## config.mk

```make
export PLATFORM = ihp-sg13g2
export DESIGN_NAME = adsr_envelope
export DESIGN_NICKNAME = d
export VERILOG_FILES = /design/src/rtl/adsr_pkg.sv /design/src/rtl/env_rate_divider.sv /design/src/rtl/adsr_envelope.sv
export SDC_FILE = /design/constraint.sdc
export NUM_CORES = 1
export LEC_CHECK = 0
export BUFFER_PORTS_ARGS = -buffer_cell sg13g2_buf_2
export CORE_UTILIZATION = 40
export CTS_CLUSTER_DIAMETER = 60
export DETAILED_ROUTE_END_ITERATION = 6
export PLACE_DENSITY = 0.57
export SLEW_MARGIN = 20
export SYNTH_ARGS = -nofsm -noshare
export SYNTH_HDL_FRONTEND = slang
export SYNTH_SLANG_ARGS = --single-unit
```

## constraint.sdc

```tcl
create_clock -name clk -period 3.7 [get_ports clk]
set_clock_uncertainty 0.15 [all_clocks]
set_input_delay 0.74 -clock clk [delete_from_list [all_inputs] [get_ports clk]]
set_output_delay 0.74 -clock clk [all_outputs]
set_load 0.01 [all_outputs]
```

## src/rtl/adsr_pkg.sv

```systemverilog
// Shared encodings and defaults for the ADSR envelope shaper.
package adsr_pkg;

  localparam int unsigned DEF_SAMPLE_WIDTH = 16;
  localparam int unsigned DEF_GAIN_WIDTH   = 8;
  localparam int unsigned DEF_RATE_WIDTH   = 14;
  localparam int unsigned DEF_EXP_SHIFT    = 3;

  typedef enum logic [2:0] {
    ST_IDLE    = 3'd0,
    ST_ATTACK  = 3'd1,
    ST_DECAY   = 3'd2,
    ST_SUSTAIN = 3'd3,
    ST_RELEASE = 3'd4
  } env_state_e;

  // Unity gain code for a given gain width.
  function automatic int unsigned gmax(input int unsigned gain_width);
    return (32'd1 << gain_width) - 32'd1;
  endfunction

endpackage

```

## src/rtl/env_rate_divider.sv

```systemverilog
// Tick-rate divider: one step pulse every step_val ticks (0 behaves as 1).
module env_rate_divider #(
  parameter int unsigned RATE_WIDTH = 14
) (
  input  logic                  clk,
  input  logic                  reset,
  input  logic                  tick,
  input  logic                  clear,
  input  logic [RATE_WIDTH-1:0] step_val,
  output logic                  step_c
);

  logic [RATE_WIDTH-1:0] count;
  logic [RATE_WIDTH-1:0] last;

  always_comb begin
    last   = (step_val == '0) ? '0 : step_val - RATE_WIDTH'(1);
    step_c = tick && !clear && (count >= last);
  end

  always_ff @(posedge clk or negedge reset) begin
    if (!reset)               count <= '0;
    else if (clear || step_c) count <= '0;
    else if (tick)            count <= count + RATE_WIDTH'(1);
  end

endmodule

```

## src/rtl/adsr_envelope.sv

```systemverilog
// ADSR envelope: per-note programmable phase rates, linear/exponential
// decay and release, and a one-stage signed gain multiplier.
module adsr_envelope
  import adsr_pkg::*;
#(
  parameter int unsigned SAMPLE_WIDTH = DEF_SAMPLE_WIDTH,
  parameter int unsigned GAIN_WIDTH   = DEF_GAIN_WIDTH,
  parameter int unsigned RATE_WIDTH   = DEF_RATE_WIDTH,
  parameter int unsigned EXP_SHIFT    = DEF_EXP_SHIFT
) (
  input  logic                           clk,
  input  logic                           reset,
  input  logic                           tick,
  input  logic                           note_start,
  input  logic                           note_release,
  input  logic        [RATE_WIDTH-1:0]   attack_step,
  input  logic        [RATE_WIDTH-1:0]   decay_step,
  input  logic        [RATE_WIDTH-1:0]   release_step,
  input  logic        [GAIN_WIDTH-1:0]   sustain_level,
  input  logic                           exp_mode,
  input  logic signed [SAMPLE_WIDTH-1:0] sample_in,
  input  logic                           sample_in_valid,
  output logic signed [SAMPLE_WIDTH-1:0] sample_out,
  output logic                           sample_out_valid,
  output logic        [GAIN_WIDTH-1:0]   gain,
  output logic        [2:0]              env_state,
  output logic                           busy
);

  localparam logic [GAIN_WIDTH-1:0] GMAX_G    = GAIN_WIDTH'(gmax(GAIN_WIDTH));
  localparam logic [GAIN_WIDTH-1:0] GMAX_M1   = GMAX_G - GAIN_WIDTH'(1);
  localparam int unsigned           PROD_WIDTH = SAMPLE_WIDTH + GAIN_WIDTH + 2;

  env_state_e              state, state_nx;
  logic [GAIN_WIDTH-1:0]   gain_nx;
  logic [RATE_WIDTH-1:0]   atk_q, dec_q, rel_q, rate_sel;
  logic [GAIN_WIDTH-1:0]   sus_q;
  logic                    exp_q;
  logic                    release_go, div_clear, step_c;
  logic [GAIN_WIDTH-1:0]   shifted, dec_amt;
  logic [GAIN_WIDTH:0]     diff;
  logic [GAIN_WIDTH:0]     gain_p1;
  logic signed [PROD_WIDTH-1:0] product, scaled;

  assign env_state = state;

  // Rate for the active phase; the divider is held clear when not ramping.
  always_comb begin
    rate_sel = '0;
    unique case (state)
      ST_ATTACK:  rate_sel = atk_q;
      ST_DECAY:   rate_sel = dec_q;
      ST_RELEASE: rate_sel = rel_q;
      default:    rate_sel = '0;
    endcase
    release_go = note_release && (state inside {ST_ATTACK, ST_DECAY, ST_SUSTAIN});
    div_clear  = note_start || release_go || (state inside {ST_IDLE, ST_SUSTAIN});
  end

  env_rate_divider #(.RATE_WIDTH(RATE_WIDTH)) u_div (
    .clk      (clk),
    .reset    (reset),
    .tick     (tick),
    .clear    (div_clear),
    .step_val (rate_sel),
    .step_c   (step_c)
  );

  // Downward step size, with one extra bit on the subtraction to catch underflow.
  always_comb begin
    shifted = gain >> EXP_SHIFT;
    dec_amt = (exp_q && (shifted != '0)) ? shifted : GAIN_WIDTH'(1);
    diff    = {1'b0, gain} - {1'b0, dec_amt};
  end

  always_comb begin
    state_nx = state;
    gain_nx  = gain;
    if (note_start) begin
      state_nx = ST_ATTACK;
    end else if (release_go) begin
      state_nx = ST_RELEASE;
    end else begin
      unique case (state)
        ST_ATTACK: begin
          if (gain == GMAX_G) begin
            state_nx = ST_DECAY;
          end else if (step_c) begin
            gain_nx = gain + GAIN_WIDTH'(1);
            if (gain == GMAX_M1) state_nx = ST_DECAY;
          end
        end
        ST_DECAY: begin
          if (gain <= sus_q) begin
            gain_nx  = sus_q;
            state_nx = ST_SUSTAIN;
          end else if (step_c) begin
            if (diff[GAIN_WIDTH] || (diff[GAIN_WIDTH-1:0] <= sus_q)) begin
              gain_nx  = sus_q;
              state_nx = ST_SUSTAIN;
            end else begin
              gain_nx = diff[GAIN_WIDTH-1:0];
            end
          end
        end
        ST_RELEASE: begin
          if (gain == '0) begin
            state_nx = ST_IDLE;
          end else if (step_c) begin
            if (diff[GAIN_WIDTH] || (diff[GAIN_WIDTH-1:0] == '0)) begin
              gain_nx  = '0;
              state_nx = ST_IDLE;
            end else begin
              gain_nx = diff[GAIN_WIDTH-1:0];
            end
          end
        end
        default: ;
      endcase
    end
  end

  always_ff @(posedge clk or negedge reset) begin
    if (!reset) begin
      state <= ST_IDLE;
      gain  <= '0;
      busy  <= 1'b0;
      atk_q <= '0;
      dec_q <= '0;
      rel_q <= '0;
      sus_q <= '0;
      exp_q <= 1'b0;
    end else begin
      state <= state_nx;
      gain  <= gain_nx;
      busy  <= (state_nx != ST_IDLE);
      if (note_start) begin
        atk_q <= attack_step;
        dec_q <= decay_step;
        rel_q <= release_step;
        sus_q <= sustain_level;
        exp_q <= exp_mode;
      end
    end
  end

  // Scale by (gain+1)/2^GAIN_WIDTH so full gain passes samples through unchanged.
  always_comb begin
    gain_p1 = {1'b0, gain} + (GAIN_WIDTH + 1)'(1);
    product = PROD_WIDTH'(sample_in) * $signed(PROD_WIDTH'(gain_p1));
    scaled  = product >>> GAIN_WIDTH;
  end

  always_ff @(posedge clk or negedge reset) begin
    if (!reset) begin
      sample_out       <= '0;
      sample_out_valid <= 1'b0;
    end else begin
      sample_out_valid <= sample_in_valid;
      if (sample_in_valid) sample_out <= (gain == '0) ? '0 : SAMPLE_WIDTH'(scaled);
    end
  end

endmodule

```

==> results.txt, run 1 <==
----------------------------------------------------
[Worst setup path]
  Largest fanout of any net on the critical path ... 8
  Kind of end point of the critical path ... flip-flop
  Startpoint type of the worst setup path ... primary input
  Crit path required time ... 3730 ps
  Classification of the worst setup path ... primary input to flip-flop
  Data arrival, critical path ... 3730 ps

[Global routing]
  Maximum number of pins on one net before global-route repair ... 17
  Antenna violations before repair ... 0
  Total congestion overflow ... 0
  Via count of the first global-routing pass ... 18900
  GRT Util Overall ... 10.6%
  Wire length of the first global-routing pass ... 120000 um

[Synthesis]
  Yosys Warn Count ... 1
  Top cell type by total area after synthesis ... dfrbpq_1
  Portion of synthesized cell area occupied by the leading cell type ... 15.8%
  Post-Syn Area per Cell ... 11.8 um2
  Post-synth net total ... 2544
  Main area contributors after synthesis ... dfrbpq_1, nand2_1, o21ai_1
  Cell area after synthesis ... 29200 um2
  Unique cell type count in the Yosys netlist ... 37
  Register bit count reported by yosys ... 94
  Sequential cell area fraction in the yosys report ... 15.8%
  Top FF cell, synth ... dfrbpq_1
  Number of standard cells after synthesis ... 2471

[Finish]
  Final-layout fill cell count ... 4565
  Final Cell Area ... 35400 um2
  Proportion of layout cells with a drive suffix above 1 ... 12.8%
  Number of nets in the layout ... 3221
  Area overhead of the layout relative to synthesis ... 21.1%
  Filler-free cell count of the finished design ... 3148
  Antenna diode count ... 0

[Detailed routing]
  Metal4 WL post-DR ... 4450 um
  Initial DRT Pass Iterations ... 5
  Top routing layer used ... Metal5
  Via-per-instance ratio ... 6.29
  Wl on Metal2 ... 38300 um
  Metal3 wire length ... 35000 um
  Number of vias after detailed routing ... 19800
  Residual antenna-violating net count after detailed routing ... 0
  DRC violation count after routing ... 0
  Post-DR wirelength/cell ... 24.8 um
  Total Wirelength ... 78200 um
  Initial detailed-routing violation count ... 1356

[Run]
  Max-cap viol count ... 0

[Timing]
  Max Freq ... 0.270 GHz
  Hold WS ... 136 ps
  Sum Neg Setup Slack ... -4.04 ps
  Total setup violations reported at the end of the flow ... 1
  Tcrit/Tclk final ... 100%
  Pins over their fanout limit ... 1
  Final critical-path setup slack ... -4.04 ps
  Slew HR ... 84.2%
  Number of hold violations in the final report ... 0
  Worst-Margin Slew ... 395 ps
  Unrepaired setup endpoints after global routing ... true
  Min Clock Period, post-route ... 3700 ps
  Final max-slew violation count ... 0

[Floorplanning]
  Number of rows created at floorplan ... 71
  Number of placed I/O pins ... 102
  Effective utilization at floorplan ... 40.3%
  Die area ... 93100 um2
  Well Taps ... 0
  CORE AREA ... 72400 um2
  Die Ht ... 305 um
  Die width ... 305 um

[Placement]
  Standard cell area after detailed placement ... 33300 um2
  Inst Count DP ... 3051
  RD Place Congestion ... 0.537
  Half-perimeter wire length after detailed placement ... 64700 um
  Buffers added on ports ... 101

[Clock tree]
  Clock latency on the worst-skew pair ... 310 ps
  Cell chosen for the clock root ... buf_8
  Number of hold-repair buffers added at the cts stage ... 0
  Worst-path clk slew ... 30 ps
  Number of buffers inserted during clock tree synthesis ... 17
  Maximum buffer depth of the clock tree ... 2
  TritonCTS clock tree ... done
  H-tree depth ... 4
  Clk sinks ... 94

[Outcome]
  Failing checks ... fanout limit, setup timing
  Result of the run ... complete, but fails checks

[Min path]
  Type of the worst min-delay path ... flip-flop to flip-flop

----------------------------------------------------
## path summary, 6_finish.rpt
| check | from | to | slack (ps) | cells after the start |
|---|---|---|---|---|
| worst min register to register | sample_out[2] | sample_out[2] | 140 | 2 |
| worst max-delay path | sample_in[0] | sample_out[11] | -4 | 25 |
| min in group asynchronous | reset | dec_q[4] | 510 | 1 |
| worst max register to register | gain[1] | sample_out[11] | 30 | 26 |
| worst min-delay path | sample_out[2] | sample_out[2] | 140 | 2 |
| max in group asynchronous | reset | gain[1] | 1990 | 5 |
## cell families (layout without fill, tap and decap cells)
kind of cell / Yosys count / count (layout) / share of synthesized area (%)
buf+inv: 404 / 1081 / 13.4
mux: 87 / 87 / 5.41
xor+xnor: 186 / 186 / 9.25
simple gates: 1087 / 1087 / 34.1
flops: 94 / 94 / 15.8
compound gates: 613 / 613 / 22.1
## sequential cells by signal (all words and copies together), names as in the netlist
signal / flops
sample_out: 16
atk_q: 14
dec_q: 14
rel_q: 14
u_div.count: 14
gain: 8
sus_q: 8
env_state: 3
busy: 1
exp_q: 1
sample_out_valid: 1
## through the flow
stage	utilization, %	worst slack (ps)
6_report	48.8	-4.04
2_1_floorplan	-	5.45
3_5_place_dp	46.0	-444
3_3_place_gp	46.0	-344
4_1_cts	47.3	-2.73
5_1_grt	48.8	-278
## layer usage
metal	vias to the layer above	GRT usage, %
Metal1	10100	-
Metal2	8932	25.0
Metal3	750	17.4
Metal4	20	0.489
Metal5	-	0.213
## worst max-delay path: stages
cell      delay, ps
buf_2           100
buf_8           100
buf_2            90
nor3_1          140
o21ai_1         160
nand2_1          80
buf_1           110
nor2_2           50
a221oi_1        170
buf_2           140
nand3_1         160
buf_1           120
a221oi_1        180
nor4_2           80
buf_2           100
a221oi_1        150
a21o_1          130
nor4_2           60
o21ai_1         180
buf_2           130
nand2_2          50
a221oi_1        200
a21oi_1         120
xor2_1          120
o21ai_1          80
## cells in the final DEF, fill, tap and decap left out, types with 67 or more instances in the layout
cell | Yosys | final
a22oi_1 | 67 | 67
nand4_1 | 82 | 82
a21oi_1 | 167 | 157
and2_1 | 70 | 67
nand3_1 | 135 | 135
xnor2_1 | 131 | 131
buf_2 | 78 | 217
nand2_1 | 270 | 261
nor2_1 | 178 | 172
buf_1 | 189 | 688
mux2_1 | 87 | 86
dfrbpq_1 | 94 | 89
o21ai_1 | 215 | 215
a221oi_1 | 92 | 92
## layout make-up
type                            count  area, um2  share of cell area [%]
Clock buffer                       17        749                    2.12
Inverter                           68        386                    1.09
Sequential cell                    94       4610                    13.0
Multi-Input combinational cell   1973      20900                    59.1
Clock inverter                      2       10.9                  0.0308
Timing Repair Buffer              994       8700                    24.6
## synth_stat cells (all sizes together), types with 16 or more instances
master	count
a21oi	172
nor2b	32
a21o	67
or2	36
buf	336
nand2	274
a22oi	67
dfrbpq	94
nand4	82
mux2	87
nor3	55
o21ai	215
nor2	182
or3	16
nor4	50
and3	45
xor2	55
inv	68
nand3	135
and2	70
nand2b	42
and4	31
a221oi	92
nand3b	27
xnor2	131
## timing repair
action | 4_1_cts | 5_1_grt
setup buffers | 7 | 72
pin swaps | 18 | 123
gates resized for setup | 17 | 111
endpoints found under the setup margin | 10 | 30
Power of run 1 is left out: the tool's default activity adds up to more than one toggle a clock period on the data nets, which glitch-free logic cannot reach.
==> run 2: changes to the inputs <==
- CORE_MARGIN: unset -> 25
==> results.txt, run 2 (synthesis gave the netlist of run 1 again) <==
----------------------------------------------------
[Outcome]
  Result of the run ... complete, but fails checks
  Failing checks ... fanout limit, setup timing

[Clock tree]
  Maximum buffer depth of the clock tree ... 2 (unchanged)
  H-tree depth ... 4 (unchanged)
  Worst-path clk slew ... 30 ps (about the same)
  Clk sinks ... 94 (unchanged)
  TritonCTS clock tree ... done
  Clock latency on the worst-skew pair ... 300 ps (about the same)
  Number of hold-repair buffers added at the cts stage ... 0 (unchanged)
  Number of buffers inserted during clock tree synthesis ... 17 (unchanged)
  Cell chosen for the clock root ... buf_8

[Global routing]
  Wire length of the first global-routing pass ... 122000 um (+1.6%)
  Maximum number of pins on one net before global-route repair ... 17 (unchanged)
  Antenna violations before repair ... 0 (unchanged)
  Via count of the first global-routing pass ... 19000 (+0.35%)
  Total congestion overflow ... 0 (unchanged)
  GRT Util Overall ... 9.79% (-0.79 points)

[Worst setup path]
  Largest fanout of any net on the critical path ... 8 (unchanged)
  Delay of the slowest critical-path stage ... 250 ps (+50 ps)
  Flop2flop setup slack ... 30 ps (about the same)
  Reg2reg start ... gain[1]
  Kind of end point of the critical path ... flip-flop
  Classification of the worst setup path ... primary input to flip-flop
  Most used cell, CP ... buf_2
  Cell with the largest stage delay on the worst path ... or4_1
  Kind of cell adding the most delay to the critical path ... compound AO/OA/AOI/OAI gates
  Startpoint type of the worst setup path ... primary input
  Critical path buffers and inverters ... 8 (unchanged)
  Crit path required time ... 3730 ps (about the same)
  Data arrival, critical path ... 3760 ps (+30 ps)
  Worst Setup SP ... sample_in[3]

[Finish]
  Combined area of the multi-input logic cells ... 20900 um2 (-0.18%)
  Proportion of layout cells with a drive suffix above 1 ... 11.9% (-0.85 points)
  Area overhead of the layout relative to synthesis ... 19.5%
  Filler-free cell count of the finished design ... 3138 (-0.32%)
  Register Area ... 4620 um2 (about the same)
  Most used cells in the layout excluding fill and tap cells ... buf_1, nand2_1, buf_2
  Largest reg by FF count ... sample_out
  Final-layout fill cell count ... 4587 (+0.48%)
  Number of nets in the layout ... 3211 (-0.31%)
  Antenna diode count ... 0 (unchanged)
  Most common cell after layout, fill and taps aside ... buf_1
  Max FFs per register ... 16 (unchanged)

[Timing]
  Min Clock Period, post-route ... 3730 ps (+24.7 ps)
  Max Freq ... 0.268 GHz (-0.66%)
  Worst-Margin Slew ... 404 ps (+8.85 ps)
  Unrepaired setup endpoints after global routing ... true
  Tcrit/Tclk final ... 101% (+0.67 points)
  Final critical-path setup slack ... -28.7 ps (-24.7 ps)
  Total setup violations reported at the end of the flow ... 2 (+1)
  Final max-slew violation count ... 0 (unchanged)
  Sum Neg Setup Slack ... -40.8 ps (-36.7 ps)
  Slew HR ... 83.9% (-0.35 points)
  Pins over their fanout limit ... 1 (unchanged)
  Number of hold violations in the final report ... 0 (unchanged)

[Placement]
  Inst Count DP ... 3041 (-0.33%)
  Half-perimeter wire length after detailed placement ... 65400 um (+1.2%)
  RD Place Congestion ... 0.541 (+0.82%)
  Buffers added on ports ... 101 (unchanged)

[Floorplanning]
  Die width ... 320 um (+4.9%)
  Number of placed I/O pins ... 102 (unchanged)
  Effective utilization at floorplan ... 40.4% (+0.072 points)
  Well Taps ... 0 (unchanged)
  Number of rows created at floorplan ... 71 (unchanged)
  CORE AREA ... 72300 um2 (-0.18%)
  Die area ... 103000 um2 (+10%)
  Die Ht ... 320 um (+4.9%)

[Detailed routing]
  Initial detailed-routing violation count ... 1437 (+6.0%)
  Initial DRT Pass Iterations ... 5 (unchanged)
  Number of vias after detailed routing ... 19700 (-0.34%)
  Total Wirelength ... 79100 um (+1.1%)
  DRC violation count after routing ... 0 (unchanged)
  Residual antenna-violating net count after detailed routing ... 0 (unchanged)
  Post-DR wirelength/cell ... 25.2 um (+1.4%)
  Via-per-instance ratio ... 6.29 (about the same)

[Min path]
  Type of the worst min-delay path ... flip-flop to flip-flop
  Startpoint of the most critical hold path ... sample_out[8]

[Run]
  Max-cap viol count ... 0 (unchanged)

----------------------------------------------------
## run 2: cell types whose count changed in the layout (fill, tap and decap cells not counted), moves of 3 or more
cell,before,now
buf_1,688,695
nor2_2,10,6
a21oi_2,15,12
nor2_1,172,176
a21oi_1,157,160
buf_2,217,227
buf_8,47,31
buf_4,42,32
nand2_2,13,7
nand2_1,261,267
## run 2: per-stage QoR
step | hold WS, ps | setup WS [ps] | util, % | instance area (um2)
after CTS | 142 | -12.9 | 47.1 | 34000
after floorplan | 144 | 5.45 | - | 29200
after global placement | 129 | -270 | 45.8 | 33100
final | 136 | -28.7 | 48.3 | 34900
after global routing | 154 | -220 | 48.3 | 34900
after detailed placement | 130 | -437 | 45.8 | 33100
## run 2: timing repair
item / 4_1_cts / 5_1_grt
pin swaps: 9 / 83
gates resized for setup: 12 / 79
setup buffers: 11 / 67
endpoints found under the setup margin: 12 / 31
## run 2: final timing paths
path / cells after the start / to
max in group asynchronous: 4 / sample_out[5]
min in group asynchronous: 1 / dec_q[3]
worst min-delay path: 2 / sample_out[8]
worst max-delay path: 26 / sample_out[11]
worst min register to register: 2 / sample_out[8]
worst max register to register: 27 / sample_out[11]
## run 2: final cells by class
cell class              count  share of cell area, %
repair buffers            984                   23.7
inverters                  68                   1.09
clock inverters             2                 0.0312
clock buffers              17                   2.15
flip-flops and latches     94                   13.2
multi-input cells        1973                   59.8
## run 2: metal layers
metal	up-vias	track usage [%]	wire [um]
Metal5	-	0	61
Metal2	8928	23.0	38400
Metal1	10100	-	-
Metal3	710	16.4	36100
Metal4	13	0.447	4560
## run 2: tightest hold or removal path, delay by kind of cell (launching register included)
family,cells,cell delay (ps)
flops,1,180
simple gates,1,40
compound gates,1,40
Power of run 2 is left out for the same reason.
